### src/rtl/axi_lite_pkg.sv
// Shared AXI4-Lite definitions: BRESP codes, default AWPROT and the write-manager state set.
package axi_lite_pkg;

  localparam logic [1:0] RESP_OKAY   = 2'b00;
  localparam logic [1:0] RESP_EXOKAY = 2'b01;
  localparam logic [1:0] RESP_SLVERR = 2'b10;
  localparam logic [1:0] RESP_DECERR = 2'b11;

  // Unprivileged, secure, data access.
  localparam logic [2:0] AWPROT_DEFAULT = 3'b000;

  typedef enum logic [2:0] {
    ST_RESET,
    ST_IDLE,
    ST_SEND,
    ST_WAIT_B,
    ST_REPORT
  } wr_state_e;

endpackage

### src/rtl/axi_lite_watchdog.sv
// Saturating cycle counter with clear/enable and a sticky expired flag.
module axi_lite_watchdog #(
  parameter int unsigned TIMEOUT_CYCLES = 1024
) (
  input  logic aclk,
  input  logic aresetn,
  input  logic clear,
  input  logic enable,
  output logic expired
);

  localparam int unsigned CNT_W = $clog2(TIMEOUT_CYCLES + 1);
  localparam logic [CNT_W-1:0] CNT_MAX = CNT_W'(TIMEOUT_CYCLES);

  logic [CNT_W-1:0] count;

  // expired rises on the same edge the count saturates.
  always_ff @(posedge aclk) begin
    if (!aresetn) begin
      count   <= '0;
      expired <= 1'b0;
    end else if (clear) begin
      count   <= '0;
      expired <= 1'b0;
    end else if (enable && (count != CNT_MAX)) begin
      count <= count + CNT_W'(1);
      if (count == (CNT_MAX - CNT_W'(1))) begin
        expired <= 1'b1;
      end
    end
  end

endmodule

### src/rtl/axi_lite_write_initiator.sv
// AXI4-Lite write manager: one outstanding single-word write, BRESP returned over a valid/ready port.
module axi_lite_write_initiator
  import axi_lite_pkg::*;
#(
  parameter int unsigned ADDRESS_SIZE   = 32,
  parameter int unsigned DATA_SIZE      = 32,
  parameter int unsigned TIMEOUT_CYCLES = 1024
) (
  input  logic                      aclk,
  input  logic                      aresetn,
  input  logic [ADDRESS_SIZE-1:0]   cmd_address,
  input  logic [DATA_SIZE-1:0]      cmd_data,
  input  logic [DATA_SIZE/8-1:0]    cmd_strobe,
  input  logic                      cmd_valid,
  output logic                      cmd_ready,
  output logic [1:0]                rsp_code,
  output logic                      rsp_valid,
  input  logic                      rsp_ready,
  output logic                      timeout_flag,
  output logic [ADDRESS_SIZE-1:0]   m_awaddr,
  output logic [2:0]                m_awprot,
  output logic                      m_awvalid,
  input  logic                      m_awready,
  output logic [DATA_SIZE-1:0]      m_wdata,
  output logic [DATA_SIZE/8-1:0]    m_wstrb,
  output logic                      m_wvalid,
  input  logic                      m_wready,
  input  logic [1:0]                m_bresp,
  input  logic                      m_bvalid,
  output logic                      m_bready
);

  localparam int unsigned STRB_SIZE = DATA_SIZE / 8;

  wr_state_e                 state_q, state_d;
  logic                      aw_done, aw_done_d;
  logic                      w_done, w_done_d;
  logic                      cmd_ready_d;
  logic [1:0]                rsp_code_d;
  logic                      rsp_valid_d;
  logic [ADDRESS_SIZE-1:0]   m_awaddr_d;
  logic                      m_awvalid_d;
  logic [DATA_SIZE-1:0]      m_wdata_d;
  logic [STRB_SIZE-1:0]      m_wstrb_d;
  logic                      m_wvalid_d;
  logic                      m_bready_d;

  logic cmd_accept, aw_hs, w_hs, b_hs, rsp_hs;

  assign cmd_accept = cmd_valid && cmd_ready;
  assign aw_hs      = m_awvalid && m_awready;
  assign w_hs       = m_wvalid && m_wready;
  assign b_hs       = m_bvalid && m_bready;
  assign rsp_hs     = rsp_valid && rsp_ready;
  assign m_awprot   = AWPROT_DEFAULT;

  // State and all output registers.
  always_ff @(posedge aclk) begin
    if (!aresetn) begin
      state_q   <= ST_RESET;
      aw_done   <= 1'b0;
      w_done    <= 1'b0;
      cmd_ready <= 1'b0;
      rsp_code  <= 2'b00;
      rsp_valid <= 1'b0;
      m_awaddr  <= '0;
      m_awvalid <= 1'b0;
      m_wdata   <= '0;
      m_wstrb   <= '0;
      m_wvalid  <= 1'b0;
      m_bready  <= 1'b0;
    end else begin
      state_q   <= state_d;
      aw_done   <= aw_done_d;
      w_done    <= w_done_d;
      cmd_ready <= cmd_ready_d;
      rsp_code  <= rsp_code_d;
      rsp_valid <= rsp_valid_d;
      m_awaddr  <= m_awaddr_d;
      m_awvalid <= m_awvalid_d;
      m_wdata   <= m_wdata_d;
      m_wstrb   <= m_wstrb_d;
      m_wvalid  <= m_wvalid_d;
      m_bready  <= m_bready_d;
    end
  end

  // Next-state and next-output logic; everything holds unless a handshake moves it.
  always_comb begin
    state_d     = state_q;
    aw_done_d   = aw_done;
    w_done_d    = w_done;
    cmd_ready_d = cmd_ready;
    rsp_code_d  = rsp_code;
    rsp_valid_d = rsp_valid;
    m_awaddr_d  = m_awaddr;
    m_awvalid_d = m_awvalid;
    m_wdata_d   = m_wdata;
    m_wstrb_d   = m_wstrb;
    m_wvalid_d  = m_wvalid;
    m_bready_d  = m_bready;

    unique case (state_q)
      ST_RESET: begin
        cmd_ready_d = 1'b1;
        state_d     = ST_IDLE;
      end
      ST_IDLE: begin
        if (cmd_accept) begin
          m_awaddr_d  = cmd_address;
          m_wdata_d   = cmd_data;
          m_wstrb_d   = cmd_strobe;
          cmd_ready_d = 1'b0;
          m_awvalid_d = 1'b1;
          m_wvalid_d  = 1'b1;
          state_d     = ST_SEND;
        end
      end
      ST_SEND: begin
        if (aw_hs) begin
          m_awvalid_d = 1'b0;
          aw_done_d   = 1'b1;
        end
        if (w_hs) begin
          m_wvalid_d = 1'b0;
          w_done_d   = 1'b1;
        end
        // Either channel may finish first or both on the same edge.
        if ((aw_done || aw_hs) && (w_done || w_hs)) begin
          m_bready_d = 1'b1;
          aw_done_d  = 1'b0;
          w_done_d   = 1'b0;
          state_d    = ST_WAIT_B;
        end
      end
      ST_WAIT_B: begin
        if (b_hs) begin
          rsp_code_d  = m_bresp;
          m_bready_d  = 1'b0;
          rsp_valid_d = 1'b1;
          state_d     = ST_REPORT;
        end
      end
      ST_REPORT: begin
        if (rsp_hs) begin
          rsp_valid_d = 1'b0;
          cmd_ready_d = 1'b1;
          state_d     = ST_IDLE;
        end
      end
      default: state_d = ST_RESET;
    endcase
  end

  // Stalls are only flagged; valid is never withdrawn.
  axi_lite_watchdog #(
    .TIMEOUT_CYCLES(TIMEOUT_CYCLES)
  ) u_watchdog (
    .aclk    (aclk),
    .aresetn (aresetn),
    .clear   (cmd_accept),
    .enable  ((state_q == ST_SEND) || (state_q == ST_WAIT_B)),
    .expired (timeout_flag)
  );

endmodule

### config.mk
export PLATFORM = asap7
export DESIGN_NAME = axi_lite_write_initiator
export DESIGN_NICKNAME = d
export VERILOG_FILES = /design/src/rtl/axi_lite_pkg.sv /design/src/rtl/axi_lite_watchdog.sv /design/src/rtl/axi_lite_write_initiator.sv
export SDC_FILE = /design/constraint.sdc
export NUM_CORES = 1
export LEC_CHECK = 0
export BUFFER_PORTS_ARGS = -buffer_cell BUFx2_ASAP7_75t_R
export CAP_MARGIN = 20
export CORE_UTILIZATION = 51
export CORNER = TC
export CTS_CLUSTER_DIAMETER = 30
export DETAILED_ROUTE_END_ITERATION = 8
export PLACE_DENSITY = 0.88
export SYNTH_ARGS = -nofsm -noshare
export SYNTH_HDL_FRONTEND = slang
export SYNTH_SLANG_ARGS = --single-unit
### constraint.sdc
# times in ps, capacitances in fF
create_clock -name aclk -period 313 [get_ports aclk]
set_clock_uncertainty 20 [all_clocks]
set_input_delay 62.6 -clock aclk [delete_from_list [all_inputs] [get_ports aclk]]
set_output_delay 62.6 -clock aclk [all_outputs]
set_load 5 [all_outputs]
### asap7_excerpts/config.mk
# Some lines of asap7/config.mk
# A value set with ?= is a default, which the design's own settings replace.
export DONT_USE_CELLS          = *x1p*_ASAP7* *xp*_ASAP7*
export DONT_USE_CELLS          += SDF* ICG*
export IO_PLACER_H             ?= M4
export IO_PLACER_V             ?= M5
export PLACE_DENSITY ?= 0.60
export MIN_ROUTING_LAYER       ?= M2
export MIN_CLK_ROUTING_LAYER   ?= M4
export MAX_ROUTING_LAYER       ?= M7
### asap7_excerpts/tech.lef
# Some lines of asap7/lef/asap7_tech_1x_201209.lef
LAYER M2
  TYPE ROUTING ;
  DIRECTION HORIZONTAL ;
  WIDTH 0.018 ;
  PITCH 0.045 0.036 ;
END M2
LAYER M3
  TYPE ROUTING ;
  DIRECTION VERTICAL ;
  PITCH 0.036 ;
  WIDTH 0.018 ;
END M3
LAYER M4
  TYPE ROUTING ;
  DIRECTION HORIZONTAL ;
  PITCH 0.048 ;
  WIDTH 0.024 ;
END M4
LAYER M5
  TYPE ROUTING ;
  DIRECTION VERTICAL ;
  PITCH 0.048 ;
  WIDTH 0.024 ;
END M5
LAYER M6
  TYPE ROUTING ;
  DIRECTION HORIZONTAL ;
  PITCH 0.064 ;
  WIDTH 0.032 ;
END M6
LAYER M7
  TYPE ROUTING ;
  DIRECTION VERTICAL ;
  PITCH 0.064 ;
  WIDTH 0.032 ;
  TYPE ROUTING ;
  DIRECTION VERTICAL ;
END M7
# Some lines of asap7/lef/asap7sc7p5t_28_R_1x_220121a.lef
SITE asap7sc7p5t
  CLASS CORE ;
  SIZE 0.054 BY 0.270 ;
END asap7sc7p5t
### asap7_excerpts/setRC.tcl
# Some lines of asap7/setRC.tcl
# Resistance in kohm and capacitance in fF, per um of wire. Final timing uses extracted values instead.
set_layer_rc -layer M2 -resistance 4.62311E-02 -capacitance 1.84542E-01
set_layer_rc -layer M3 -resistance 3.63251E-02 -capacitance 1.53955E-01
set_layer_rc -layer M4 -resistance 2.03083E-02 -capacitance 1.89434E-01
set_layer_rc -layer M5 -resistance 1.93005E-02 -capacitance 1.71593E-01
set_layer_rc -layer M6 -resistance 1.18619E-02 -capacitance 1.76146E-01
set_layer_rc -layer M7 -resistance 1.25311E-02 -capacitance 1.47030E-01
set_wire_rc -signal -resistance 3.23151E-02 -capacitance 1.73323E-01
set_wire_rc -clock -resistance 5.13971E-02 -capacitance 1.44549E-01
### asap7_excerpts/cells.lib
/* Parts of the Liberty data used for synthesis and timing (excerpt, values as in the source). It
   holds, for a selection of cell families, the type with the most instances after synthesis of run
   1. Some cells of the worst setup path after layout of run 1 are included. Some of that path's
   arcs have their delay table, with only the index points near the path's slews and loads. Where
   several tables fit an arc's edges, the slowest sets its delay; tables that set no delay on this
   path are left out. Further tables are examples, with their first few index points only. All files
   have the units and conditions of the first. Other cells, attributes and tables are omitted. */
/* asap7/lib/NLDM/asap7sc7p5t_INVBUF_RVT_TT_nldm_220122.lib.gz */
library (asap7sc7p5t_INVBUF_RVT_TT_nldm_211120) {
  delay_model : table_lookup;
  capacitive_load_unit (1,ff);
  leakage_power_unit : "1pW";
  time_unit : "1ps";
  voltage_unit : "1V";
  nom_temperature : 25;
  nom_voltage : 0.7;
  operating_conditions (PVT_0P7V_25C) {
    process : 1;
    temperature : 25;
    voltage : 0.7;
  }
  lu_table_template (delay_template_7x7_x1) {
    variable_1 : input_net_transition;
    variable_2 : total_output_net_capacitance;
  }
  cell (BUFx24_ASAP7_75t_R) {
    area : 0.4374;
    pin (Y) {
      direction : output;
      function : "A";
      timing () {
        related_pin : "A";
        timing_sense : positive_unate;
        timing_type : combinational;
        cell_fall (delay_template_7x7_x1) {
          index_1 ("20, 40");
          index_2 ("23.04, 46.08, 92.16");
          values ( \
            "33.0749, 38.2496, 47.2274", \
            "40.3835, 45.5676, 54.557" \
          );
        }
      }
    }
    pin (A) {
      direction : input;
      capacitance : 2.35026;
    }
  }
  cell (INVx1_ASAP7_75t_R) {
    area : 0.04374;
    leakage_power () {
      value : 51.1588;
    }
    pin (Y) {
      direction : output;
      function : "!A";
      timing () {
        related_pin : "A";
        timing_sense : negative_unate;
        timing_type : combinational;
        cell_rise (delay_template_7x7_x1) {
          index_1 ("20, 40");
          index_2 ("0.72, 1.44, 2.88");
          values ( \
            "11.5932, 15.2686, 21.1646", \
            "15.6899, 20.6986, 28.2361" \
          );
        }
      }
    }
    pin (A) {
      direction : input;
      capacitance : 0.619928;
    }
  }
}
/* asap7/lib/NLDM/asap7sc7p5t_OA_RVT_TT_nldm_211120.lib.gz */
library (asap7sc7p5t_OA_RVT_TT_nldm_211120) {
  lu_table_template (delay_template_7x7_x1) {
    variable_1 : input_net_transition;
    variable_2 : total_output_net_capacitance;
  }
  power_lut_template (power_template_7x7_x1) {
    variable_1 : input_transition_time;
    variable_2 : total_output_net_capacitance;
  }
  cell (OA211x2_ASAP7_75t_R) {
    area : 0.11664;
    leakage_power () {
      value : 158.446;
    }
    pin (Y) {
      direction : output;
      function : "(A1 * B * C) + (A2 * B * C)";
      timing () {
        related_pin : "B";
        timing_sense : positive_unate;
        timing_type : combinational;
        when : "(A1 * !A2 * C)";
        cell_rise (delay_template_7x7_x1) {
          index_1 ("20, 40, 80");
          index_2 ("1.44, 2.88, 5.76");
          values ( \
            "30.5514, 34.6914, 41.607", \
            "35.2752, 39.3389, 46.2939", \
            "41.9264, 46.1961, 53.2508" \
          );
        }
      }
      internal_power () {
        related_pin : "C";
        when : "(!A1 * A2 * B)";
        rise_power (power_template_7x7_x1) {
          index_1 ("5, 10, 20");
          index_2 ("1.44, 2.88, 5.76");
          values ( \
            "0.182451, 0.188444, 0.196101", \
            "0.18054, 0.186668, 0.194851", \
            "0.179179, 0.184837, 0.192528" \
          );
        }
      }
    }
    pin (A1) {
      direction : input;
      capacitance : 0.488092;
    }
    pin (A2) {
      direction : input;
      capacitance : 0.516908;
    }
    pin (B) {
      direction : input;
      capacitance : 0.393812;
    }
    pin (C) {
      direction : input;
      capacitance : 0.404454;
    }
  }
}
/* asap7/lib/NLDM/asap7sc7p5t_SEQ_RVT_TT_nldm_220123.lib */
library (asap7sc7p5t_SEQ_RVT_TT_nldm_220123) {
  lu_table_template (delay_template_7x7) {
    variable_1 : input_net_transition;
    variable_2 : total_output_net_capacitance;
  }
  power_lut_template (passive_power_template_7x1) {
    variable_1 : input_transition_time;
  }
  cell (DFFHQNx1_ASAP7_75t_R) {
    area : 0.2916;
    leakage_power () {
      value : 229.737;
    }
    pin (QN) {
      direction : output;
      function : "IQN";
      timing () {
        related_pin : "CLK";
        timing_sense : non_unate;
        timing_type : rising_edge;
        cell_fall (delay_template_7x7) {
          index_1 ("20, 40, 80");
          index_2 ("1.44, 2.88, 5.76");
          values ( \
            "55.6394, 63.9543, 76.3841", \
            "61.2689, 69.5821, 82.014", \
            "69.0054, 77.3232, 89.7627" \
          );
        }
      }
    }
    pin (CLK) {
      direction : input;
      capacitance : 0.474736;
      internal_power () {
        when : "(!D * !QN)";
        fall_power (passive_power_template_7x1) {
          index_1 ("5, 10, 20");
          values ( \
            "0.573837, 0.570405, 0.564506" \
          );
        }
      }
    }
    pin (D) {
      direction : input;
      capacitance : 0.558822;
    }
    ff (IQN,IQNN) {
      clocked_on : "CLK";
      next_state : "!D";
    }
  }
}
/* asap7/lib/NLDM/asap7sc7p5t_SIMPLE_RVT_TT_nldm_211120.lib.gz */
library (asap7sc7p5t_SIMPLE_RVT_TT_nldm_211120) {
  lu_table_template (delay_template_7x7_x1) {
    variable_1 : input_net_transition;
    variable_2 : total_output_net_capacitance;
  }
  cell (NAND2x1_ASAP7_75t_R) {
    area : 0.08748;
    leakage_power () {
      value : 91.2355;
    }
    pin (Y) {
      direction : output;
      function : "(!A) + (!B)";
      timing () {
        related_pin : "A";
        timing_sense : negative_unate;
        timing_type : combinational;
        cell_fall (delay_template_7x7_x1) {
          index_1 ("20, 40");
          index_2 ("2.88, 5.76");
          values ( \
            "17.5877, 25.8649", \
            "21.5071, 30.6774" \
          );
        }
      }
    }
    pin (A) {
      direction : input;
      capacitance : 0.990183;
    }
    pin (B) {
      direction : input;
      capacitance : 0.990331;
    }
  }
  cell (OR4x1_ASAP7_75t_R) {
    area : 0.10206;
    pin (Y) {
      direction : output;
      function : "(A) + (B) + (C) + (D)";
      timing () {
        related_pin : "D";
        timing_sense : positive_unate;
        timing_type : combinational;
        cell_fall (delay_template_7x7_x1) {
          index_1 ("10, 20, 40");
          index_2 ("2.88, 5.76");
          values ( \
            "48.3407, 59.393", \
            "50.2253, 61.2706", \
            "53.5922, 64.6341" \
          );
        }
      }
    }
    pin (A) {
      direction : input;
      capacitance : 0.596175;
    }
    pin (B) {
      direction : input;
      capacitance : 0.551855;
    }
    pin (C) {
      direction : input;
      capacitance : 0.547777;
    }
    pin (D) {
      direction : input;
      capacitance : 0.567232;
    }
  }
}
* Cells and area after synthesis of run 1, for the excerpt's cell types
Instances and area:
- DFFHQNx1 | number 92, total area 26.827 um^2
- INVx1 | number 85, total area 3.718 um^2
- OA211x2 | number 76, total area 8.865 um^2
- NAND2x1 | number 76, total area 6.648 um^2
- OR4x1 | number 2, total area 0.204 um^2
- types not in the excerpt (21) | number 88, total area 8.456 um^2
- all cells | number 419, total area 54.719 um^2

* Slew, load and delay along the final worst setup path of run 1
With extracted wires. A load is pins plus wire; the timer also models wire resistance, so a delay can differ from the table's value at that load.
Launch: path kind register -> register, launch clock arrival 67.8 ps
Arcs:
- DFFHQNx1 | arc CLK->QN, edges rise->fall, input wire delay 0.0 ps, input slew 41.9 ps, load 1.65 fF, arc delay 62.8 ps, arrival at the output 130.5 ps
- INVx1 | arc A->Y, edges fall->rise, input wire delay 0.1 ps, input slew 26.6 ps, load 1.86 fF, arc delay 18.9 ps, arrival at the output 149.5 ps
- NAND2x1 | arc A->Y, edges rise->fall, input wire delay 0.2 ps, input slew 23.1 ps, load 3.50 fF, arc delay 19.8 ps, arrival at the output 169.5 ps
- OR4x1 | arc D->Y, edges fall->fall, input wire delay 0.5 ps, input slew 26.8 ps, load 3.77 fF, arc delay 54.7 ps, arrival at the output 224.7 ps
- BUFx24 | arc A->Y, edges fall->fall, input wire delay 0.2 ps, input slew 35.9 ps, load 66.94 fF, arc delay 38.1 ps, arrival at the output 263.0 ps
- NAND2x1 | arc B->Y, edges fall->rise, input wire delay 29.8 ps, input slew 98.8 ps, load 0.75 fF, arc delay 26.6 ps, arrival at the output 319.4 ps
- OA211x2 | arc B->Y, edges rise->rise, input wire delay 0.1 ps, input slew 28.4 ps, load 0.64 fF, arc delay 30.2 ps, arrival at the output 349.8 ps
End of the path: arrival 349.8 ps, data required time 348.1 ps, setup slack -1.7 ps

==> results.md, run 1 <==
* Status: finished with violations
* Failing checks: negative setup slack
* Netlist cell types at 26
* Final setup fails at 4
* Cells after synthesis at 419
* Setup TNS at -2.34 ps
* Yosys top cell area share at 49.0%
* Initial core utilization at 51.7%
* Adder-cell share of the synthesized area at 0%
* Critical Path RT at 348 ps
* Combinational Power Share at 34.5%
* Via density at 6.16
* Internal power at 0.000717 W
* Tightest Pin Transition at 103 ps
* Vias at 4430
* Post-DP HPWL at 852 um
* Residual DRC at 0
* Clk buf depth at 2
* Top-count cell post-synth: DFFHQNx1
* Slowest CP cell: DFFHQNx1
* Maximum vdd drop at 0.00662 V
* Crit-path cells: INVx1 > NAND2x1 > OR4x1 > BUFx24 > NAND2x1 > OA211x2
* Avg Cell Area, Syn at 0.131 um^2
* Fmax at 3.18 GHz
* Synthesized flop and latch total at 92
* Mapped cell area at 54.7 um^2
* LEAKAGE at 73.8 nW
* Antenna diodes at 0
* Simple-gate share of the synthesized area at 19.1%
* CTS tree: built
* Sw Pwr at 0.000350 W
* Syn. warnings at 1
* WL/cell at 1.69 um
* Antenna Nets Post-Route at 0
* Routability congestion estimate at 0.538
* RSZ-0062 raised after global routing: no
* Clock share of power at 21.7%
* Largest family of logic cells by synthesized area: compound AO/OA/AOI/OAI gates
* CP Max Fanout at 78
* Switching share of power at 32.8%
* Slew headroom at 67.7%
* Routed WL at 1.22 mm
* Postcts setup bufs at 0
* Worst-skew pair later-pin latency at 68 ps
* CTS Buf Count at 9
* Crit start category: flop
* Cell taking the most area after synthesis: DFFHQNx1
* Max Slew Vio Count at 0
* Hold Violations, Final at 0
* Post-synth top cells: DFFHQNx1, INVx1, NAND2x1, OA211x2, BUFx2
* Ys async rst share at 0%
* H-tree depth at 3
* Synth area leaders: DFFHQNx1, OA211x2, NAND2x1
* Post-cts sizing count at 0
* Top Ports at 156
* Pre-CTS setup slack at 17.8 ps
* Row cnt at 38
* I/O Buffers at 152
* Core ar. at 106 um^2
* Die X at 12.4 um
* Largest net degree at the start of global routing at 79
* Die Y at 12.4 um
* Max_cap viols at 0
* Root Buffer: BUFx2
* Die ar. at 153 um^2
* Final critical-path share of the clock period at 101%
* Worst EP arrival at 350 ps
* Compound-Gate Fraction of Synth Area at 20.0%
* Reg clk slew, reported paths at 42 ps
* Register area share after synthesis at 49.0%
* Layout cell share with drive strength beyond 1 at 52.7%
* Fin crit period at 315 ps
* First-pass DRT Iterations at 3
* CP dominant cell by count: NAND2x1
* Gr usage total at 9.78%
* Area grow syn2layout at 36.6%
* XOR/XNOR Fraction of Synth Area at 0.906%
* Gr ovfl total at 0
* Critical Path End Type: flop
* Max stage delay on crit path at 63 ps
* Layout Nets at 715
* Seq pwr share at 43.8%
* Worst hold path class: primary input to flop
* Fillcell total at 466
* First-pass GRT wire length at 1.93 mm
* First DRT Iteration DRCs at 128
* Setup WS post-layout at -1.72 ps
* Vias in the first global route at 4452
* Crit Path Class: flop to flop
* Clock Sinks at 92
* Post-synth top flop: DFFHQNx1
* Pwr Density at 14300 nW/um^2
==> power by group through the flow <==
| stage | registers, W | clock network (W) | logic (W) |
|---|---|---|---|
| final | 0.000468 | 0.000232 | 0.000368 |
| after detailed placement | 0.000485 | 0 | 0.000350 |
| after global placement | 0.000484 | 0 | 0.000345 |
| after floorplan | 0.000486 | 0 | 0.000257 |
| after global routing | 0.000471 | 0.000246 | 0.000382 |
| after CTS | 0.000468 | 0.000233 | 0.000366 |
==> cells in the final DEF (no fill, tap or decap), drive strengths merged, types with 4 or more instances in the layout <==
cell	netlist	final
OA211	76	76
OAI21	5	5
AND3	9	9
NAND2	76	76
INV	85	85
BUF	28	250
AND4	4	4
AND2	6	6
OR3	13	13
DFFHQN	92	92
==> per-layer routing <==
| metal | vias to the layer above | track usage [%] | routed length, um |
|---|---|---|---|
| M2 | 2239 | 18.7 | 402 |
| M7 | - | 0 | 0 |
| M6 | 0 | 0 | 0 |
| M4 | 107 | 3.04 | 111 |
| M5 | 0 | 5.06 | 82 |
| M1 | 1793 | - | - |
| M3 | 291 | 20.9 | 622 |
==> final timing paths <==
check | startpoint | endpoint | slack [ps] | depth (start not counted)
max | cmd_ready | m_awaddr[21] | -2 | 6
min | aresetn | state_q[1] | 14 | 3
max reg2reg | cmd_ready | m_awaddr[21] | -2 | 6
min reg2reg | m_wvalid | m_wvalid | 39 | 1
==> through the flow <==
stage                     power (W)  cells  instance area, um^2  util [%]  hold WS (ps)
after global routing        0.00110    719                 74.8      70.7          5.43
after floorplan            0.000742    421                 54.8         -          36.7
after global placement     0.000829    634                 67.7      64.0          38.3
after detailed placement   0.000834    634                 67.7      64.0          38.8
after CTS                   0.00107    719                 74.8      70.7          8.73
final                       0.00107    719                 74.8      70.7          13.8
==> worst max-delay path, delay by kind of cell, from the launching register on <==
family	cells	cell delay (ps)
compound gates	1	30
buf+inv	2	57
flops	1	63
simple gates	3	101
==> flip-flops by register name, indices dropped and copies added, names as in the netlist, 2 cells and up <==
| register | flops |
|---|---|
| m_awaddr | 32 |
| m_wdata | 32 |
| u_watchdog.count | 11 |
| m_wstrb | 4 |
| state_q | 3 |
| rsp_code | 2 |
==> layout make-up <==
| class | instances | area (um^2) | area share [%] |
|---|---|---|---|
| Multi-Input combinational cell | 213 | 21.9 | 29.3 |
| Sequential cell | 92 | 26.8 | 35.9 |
| Tap cell | 76 | 2.22 | 2.96 |
| Inverter | 85 | 3.72 | 4.97 |
| Clock buffer | 16 | 2.06 | 2.75 |
| Tie cell | 3 | 0.131 | 0.176 |
| Timing Repair Buffer | 234 | 17.9 | 24.0 |
==> logic make-up (layout without fill, tap and decap cells) <==
group           after synthesis  count (layout)
compound gates               93              93
buf+inv                     113             335
flops                        92              92
other cells                   1               3
xor+xnor                      3               3
simple gates                117             117
==> what timing repair did <==
action / CTS / global route
endpoints found under the setup margin: 0 / 0
hold buffers: 69 / 0
hold endpoints to repair: 69 / 0
No activity file was read; power rests on OpenSTA's default activity.
==> inputs of run 2 (changes only) <==
--- a/config.mk
+++ b/config.mk
@@ -11,7 +11,9 @@
 export CORNER = TC
 export CTS_CLUSTER_DIAMETER = 30
 export DETAILED_ROUTE_END_ITERATION = 8
+export MAX_ROUTING_LAYER = M5
 export PLACE_DENSITY = 0.88
 export SYNTH_ARGS = -nofsm -noshare
 export SYNTH_HDL_FRONTEND = slang
 export SYNTH_SLANG_ARGS = --single-unit
+export TNS_END_PERCENT = 100
==> run 2 against run 1 <==
  * The run now ends clean
  * Combinational power is essentially flat
  * Setup slack better by 9.5 ps
  * Sequential power hardly changed
  * Hold slack gained 2.9 ps
  * Final area is 1.5% lower
  * Largest power group unchanged
  * Highest routed layer unchanged
  * Sequential cell count unchanged
  * First-iteration DRC count decreased by 26%
  * Power shrank 7.9%
==> results.md, run 2 (synthesis results as in run 1) <==
* Status: finished clean
* CTS tree: built
* Die ar. at 153 um^2 (unchanged)
* Residual DRC at 0 (unchanged)
* Post-route insts no fill at 717 (-0.28%)
* Crit-path cells: OR3x1 > OR4x1 > OR5x1 > OAI21x1 > AND2x2
* Core ar. at 106 um^2 (unchanged)
* Seq pwr share at 47.6% (+3.8 points)
* Hold Violations, Final at 0 (unchanged)
* Critical Path RT at 346 ps (-2 ps)
* Area of the multi-input gates at 21.9 um^2 (unchanged)
* Final Util at 69.6% (-1.0 points)
* Vias at 4340 (-2.0%)
* Reg-to-reg endpoint: u_watchdog.expired
* Worst hold path class: primary input to flop
* Crit start category: flop
* Clk buf depth at 2 (unchanged)
* Top layer in use: M5
* LEAKAGE at 71.8 nW (-2.7%)
* Postcts setup bufs at 0 (unchanged)
* Antenna diodes at 0 (unchanged)
* Via density at 6.05 (-1.8%)
* Gr ovfl total at 0 (unchanged)
* Fin crit period at 305 ps (-9.47 ps)
* Hold path depth at 3 (unchanged)
* Most frequent cells in the layout: BUFx2, DFFHQNx1, INVx1, NAND2x1, OA211x2
* CTS Buf Count at 9 (unchanged)
* M3 WL at 589 um (-5.3%)
* Clock share of power at 15.3% (-6.4 points)
* First-pass DRT Iterations at 4 (+1)
* Die Y at 12.4 um (unchanged)
* Clock Sinks at 92 (unchanged)
* Combinational Power Share at 37.1% (+2.6 points)
* Gr usage total at 12.2% (+2.5 points)
* Switching share of power at 34.7% (+1.9 points)
* R2R Setup Slk at 8 ps (+9 ps)
* Routability congestion estimate at 0.574 (+6.7%)
* Pre-CTS setup slack at 15.8 ps (-2.03 ps)
* Final setup fails at 0 (-4)
* Layout Nets at 715 (unchanged)
* Largest net degree at the start of global routing at 62 (-22%)
* Post-cts sizing count at 0 (unchanged)
* Layout cell share with drive strength beyond 1 at 52.6% (-0.15 points)
* Critical Path End Type: flop
* H-tree depth at 3 (unchanged)
* Setup TNS at 0 ps (+2.34 ps)
* Reg2reg start: u_watchdog.count[1]
* Initial core utilization at 51.7% (unchanged)
* Max stage delay on crit path at 71 ps (+8 ps)
* M2 Wirelength at 422 um (+5.0%)
* Commonest non-fill, non-tap cell in the layout: BUFx2
* FF-to-FF path depth at 5 (-1)
* Internal power at 0.000642 W (-11%)
* First-pass GRT wire length at 1.88 mm (-2.5%)
* Post-DP HPWL at 850 um (-0.23%)
* Slew headroom at 77.4% (+9.7 points)
* Row cnt at 38 (unchanged)
* Worst-skew pair later-pin latency at 67 ps (about the same)
* I/O Buffers at 152 (unchanged)
* Pwr Density at 13300 nW/um^2 (-6.5%)
* Maximum vdd drop at 0.00615 V (-7.1%)
* Buf/Inv on CP at 0 (-2)
* Top Ports at 156 (unchanged)
* Tightest Pin Transition at 72.2 ps (-31.1 ps)
* Regs by FF count: m_awaddr x32, m_wdata x32, u_watchdog.count x11
* Slowest CP cell: DFFHQNx1
* Worst EP arrival at 339 ps (-11 ps)
* Root Buffer: BUFx2
* Vias in the first global route at 4380 (-1.6%)
* Cells after DPL at 634 (unchanged)
* Final critical-path share of the clock period at 97.5% (-3.0 points)
* Storage cell area at 26.8 um^2 (unchanged)
* WL/cell at 1.67 um (-1.7%)
* Sw Pwr at 0.000341 W (-2.5%)
* Max_cap viols at 0 (unchanged)
* Die X at 12.4 um (unchanged)
* Fillcell total at 474 (+1.7%)
* Worst Hold End: state_q[1]
* Crit Path Class: flop to flop
* Setup WS post-layout at 7.74 ps (+9.47 ps)
* Reg clk slew, reported paths at 41 ps (about the same)
* Routed WL at 1.19 mm (-2.0%)
* M4 WL at 102 um (-8.1%)
* Area grow syn2layout at 34.6%
* First DRT Iteration DRCs at 95 (-26%)
* Max Slew Vio Count at 0 (unchanged)
* Fmax at 3.28 GHz (+3.1%)
* Hold path startpoint: aresetn
* Antenna Nets Post-Route at 0 (unchanged)
* Crit-path leading delay family: simple AND/OR/NAND/NOR gates
* CP Max Fanout at 6 (-92%)
* RSZ-0062 raised after global routing: no
==> run 2: changes by cell type in the layout (fill, tap and decap cells not counted) <==
| cell | before | now |
|---|---|---|
| BUFx10 | 3 | 0 |
| BUFx4f | 3 | 1 |
| INVx3 | 0 | 2 |
| BUFx3 | 6 | 8 |
| BUFx2 | 230 | 232 |
| BUFx6f | 6 | 4 |
| BUFx24 | 2 | 1 |
==> run 2: worst max-delay path by stage <==
stage / depth (start not counted) / to / slack [ps] / from
after global placement: 5 / u_watchdog.expired / 24 / u_watchdog.count[1]
after CTS: 5 / u_watchdog.expired / 10 / u_watchdog.count[1]
after detailed placement: 5 / u_watchdog.expired / 16 / u_watchdog.count[1]
after global routing: 5 / u_watchdog.expired / 3 / u_watchdog.count[1]
final: 5 / u_watchdog.expired / 8 / u_watchdog.count[1]
after floorplan: 7 / m_awaddr[14] / 15 / cmd_ready
==> run 2: metrics by stage <==
step / hold slack (ps) / instance area (um^2) / power [W]
finish: 16.8 / 73.7 / 0.000983
floorplan: 36.7 / 54.8 / 0.000742
detailed placement: 38.9 / 67.6 / 0.000832
CTS: 0.000826 / 72.5 / 0.000981
global placement: 38.6 / 67.6 / 0.000827
global route: 8.72 / 73.7 / 0.00101
==> run 2: layout make-up <==
type / count / area share, %
flip-flops and latches: 92 / 36.4
well taps: 76 / 3.01
clock buffers: 12 / 1.25
tie cells: 3 / 0.178
multi-input cells: 213 / 29.7
clock inverters: 2 / 0.198
repair buffers: 234 / 24.2
inverters: 85 / 5.05
==> run 2: per-layer routing <==
metal,global-route usage (%),up-vias
M2,19.1,2172
M1,-,1791
M5,4.63,0
M6,-,0
M4,3.41,106
M7,-,-
M3,18.9,271
==> run 2: worst register-to-register path, stage delays in order (launching register included) <==
cell and delay, ps:
DFFHQNx1 71, OR3x1 43, OR4x1 54, OR5x1 65, OAI21x1 18, AND2x2 22
==> run 2: power by group through the flow <==
stage / Combinational, W / Sequential, W / Clock, W
floorplan: 0.000257 / 0.000486 / 0
global placement: 0.000343 / 0.000484 / 0
detailed placement: 0.000348 / 0.000485 / 0
CTS: 0.000360 / 0.000468 / 0.000153
global route: 0.000380 / 0.000471 / 0.000163
finish: 0.000365 / 0.000468 / 0.000151
==> run 2: what timing repair did <==
item / CTS / global route
hold buffers: 53 / 16
endpoints found under the hold margin: 53 / 16
setup endpoints to repair: 0 / 0
==> inputs of run 3 (changes only) <==
--- a/config.mk
+++ b/config.mk
@@ -7,12 +7,14 @@
 export LEC_CHECK = 0
 export BUFFER_PORTS_ARGS = -buffer_cell BUFx2_ASAP7_75t_R
 export CAP_MARGIN = 20
+export CORE_ASPECT_RATIO = 2
 export CORE_UTILIZATION = 51
 export CORNER = TC
 export CTS_CLUSTER_DIAMETER = 30
 export DETAILED_ROUTE_END_ITERATION = 8
 export MAX_ROUTING_LAYER = M5
 export PLACE_DENSITY = 0.88
+export REMOVE_ABC_BUFFERS = 1
 export SYNTH_ARGS = -nofsm -noshare
 export SYNTH_HDL_FRONTEND = slang
 export SYNTH_SLANG_ARGS = --single-unit
==> run 3 against run 2 <==
  * Hold slack worse by 11 ps
  * Critical endpoint is now u_watchdog.count[10]
  * Setup slack improved by 1.7 ps
  * Combinational power down 5.5%
==> results.md, run 3 (synthesis results as in run 1) <==
* WL/cell at 1.75 um (+5.2%)
* Gr usage total at 12.3% (+0.078 points)
* Crit-path leading delay family: simple AND/OR/NAND/NOR gates
* Die Y at 16.6 um (+35%)
* Layout cell share with drive strength beyond 1 at 47.2% (-5.4 points)
* Reg clk slew, reported paths at 28 ps (-13 ps)
* Hold Violations, Final at 0 (unchanged)
* Gr ovfl total at 0 (unchanged)
* Die X at 9.32 um (-25%)
* Combinational Power Share at 31.9% (-5.2 points)
* Worst EP arrival at 337 ps (-2 ps)
* Max_cap viols at 0 (unchanged)
* FF-to-FF path depth at 5 (unchanged)
* Most frequent cells in the layout: BUFx2, DFFHQNx1, INVx1, NAND2x1, OA211x2
* I/O Buffers at 152 (unchanged)
* Post-route insts no fill at 680 (-5.2%)
* LEAKAGE at 68.9 nW (-4.1%)
* Switching share of power at 32.4% (-2.4 points)
* Max stage delay on crit path at 67 ps (-4 ps)
* Reg-to-reg endpoint: u_watchdog.count[10]
* Crit-path cells: OR3x1 > OR4x1 > OR5x1 > XNOR2x1 > AND2x4
* Routed WL at 1.19 mm (-0.25%)
* Status: finished clean
* Fmax at 3.29 GHz (+0.55%)
* Critical Path End Type: flop
* Seq pwr share at 43.7% (-3.9 points)
* Post-DP HPWL at 925 um (+8.9%)
* Sw Pwr at 0.000349 W (+2.3%)
* Regs by FF count: m_awaddr x32, m_wdata x32, u_watchdog.count x11
* Root Buffer: BUFx4
* Routability congestion estimate at 0.582 (+1.4%)
* Buf/Inv on CP at 0 (unchanged)
* Antenna diodes at 0 (unchanged)
* Area grow syn2layout at 29.2%
* H-tree depth at 3 (unchanged)
* Final setup fails at 0 (unchanged)
* Vias at 4079 (-6.0%)
* Hold path startpoint: cmd_address[31]
* RSZ-0062 raised after global routing: no
* CTS Buf Count at 9 (unchanged)
* Layout Nets at 646 (-9.7%)
* Maximum vdd drop at 0.00400 V (-35%)
* Commonest non-fill, non-tap cell in the layout: BUFx2
* First DRT Iteration DRCs at 124 (+31%)
* CP Max Fanout at 7 (+1)
* Crit Path Class: flop to flop
* Slew headroom at 73.8% (-3.6 points)
* Largest net degree at the start of global routing at 106 (+71%)
* Initial core utilization at 52.5% (+0.74 points)
* Clock share of power at 24.3% (+9.0 points)
* Fillcell total at 562 (+19%)
* Hold Slack at 5.62 ps (-11.2 ps)
* Critical Path RT at 346 ps (about the same)
* Worst Hold End: m_awaddr[31]
* Worst hold path class: primary input to flop
* Clk buf depth at 2 (unchanged)
* Max Slew Vio Count at 0 (unchanged)
* Vias in the first global route at 3969 (-9.4%)
* Die ar. at 155 um^2 (+1.6%)
* Reg2reg start: u_watchdog.count[0]
* Hold path depth at 2 (-1)
* Cells after DPL at 659 (+3.9%)
* CTS tree: built
* Slowest CP cell: DFFHQNx1
* Core ar. at 104 um^2 (-1.4%)
* Clock Sinks at 92 (unchanged)
* Top Ports at 156 (unchanged)
* Pwr Density at 15300 nW/um^2 (+14%)
* Row cnt at 53 (+39%)
* Via density at 6.00 (-0.90%)
* Internal power at 0.000730 W (+14%)
* Setup TNS at 0 ps (unchanged)
* Fin crit period at 304 ps (-1.67 ps)
* Antenna Nets Post-Route at 0 (unchanged)
* Final critical-path share of the clock period at 97.0% (-0.53 points)
* Residual DRC at 0 (unchanged)
* Crit start category: flop
* Worst-skew pair later-pin latency at 64 ps (-3 ps)
* First-pass DRT Iterations at 3 (-1)
* Tightest Pin Transition at 83.7 ps (+11.5 ps)
* First-pass GRT wire length at 1.88 mm (-0.37%)
* R2R Setup Slk at 9 ps (+2 ps)
[run 3: cell types whose count changed in the layout (fill, tap and decap cells not counted), sizes merged]
cell,previous run,this run
BUF,246,179
[run 3: worst max-delay path by stage]
stage | startpoint | to | slack [ps] | cells after the start
floorplan | cmd_ready | m_awvalid | -396 | 4
CTS | u_watchdog.count[0] | u_watchdog.count[10] | 6 | 5
global placement | u_watchdog.count[0] | u_watchdog.expired | 15 | 5
global route | cmd_ready | m_wdata[6] | 1 | 6
detailed placement | u_watchdog.count[0] | u_watchdog.expired | 8 | 5
finish | u_watchdog.count[0] | u_watchdog.count[10] | 9 | 5
[run 3: final cells by class]
| class | count | area, um^2 | area share, % |
|---|---|---|---|
| Tap cell | 106 | 3.09 | 4.37 |
| Timing Repair Buffer | 165 | 12.6 | 17.8 |
| Sequential cell | 92 | 26.8 | 38.0 |
| Multi-Input combinational cell | 213 | 21.9 | 30.9 |
| Clock inverter | 2 | 0.190 | 0.268 |
| Inverter | 85 | 3.72 | 5.26 |
| Tie cell | 3 | 0.131 | 0.186 |
| Clock buffer | 14 | 2.23 | 3.16 |
[run 3: layer usage]
metal	vias to the layer above	part of all wire, %	wire length (um)	track usage [%]
M7	-	0	0	-
M6	0	0	0	-
M5	0	12	145	7.57
M4	137	7.0	83	3.24
M3	232	52	616	20.0
M2	2055	29	346	15.5
M1	1655	-	-	-
[run 3: power by group through the flow]
stage	combinational, W	clock (W)	sequential [W]
2_1_floorplan	0.000280	0	0.000486
4_1_cts	0.000343	0.000265	0.000472
5_1_grt	0.000359	0.000275	0.000475
3_5_place_dp	0.000340	0	0.000488
3_3_place_gp	0.000335	0	0.000487
6_report	0.000345	0.000263	0.000472
[run 3: timing repair]
action	4_1_cts	5_1_grt
hold buffers	0	1
endpoints found under the hold margin	0	1
setup buffers	0	4
setup endpoints to repair	0	5
gates resized for setup	0	1
[run 3: stage by stage]
step | worst slack (ps) | area [um^2] | util (%) | power [W]
2_1_floorplan | -396 | 52.5 | - | 0.000765
6_report | 9.42 | 70.7 | 67.8 | 0.00108
3_5_place_dp | 8.00 | 67.8 | 65.0 | 0.000828
5_1_grt | 1.19 | 70.7 | 67.8 | 0.00111
4_1_cts | 5.98 | 70.2 | 67.3 | 0.00108
3_3_place_gp | 15.2 | 67.8 | 65.0 | 0.000822
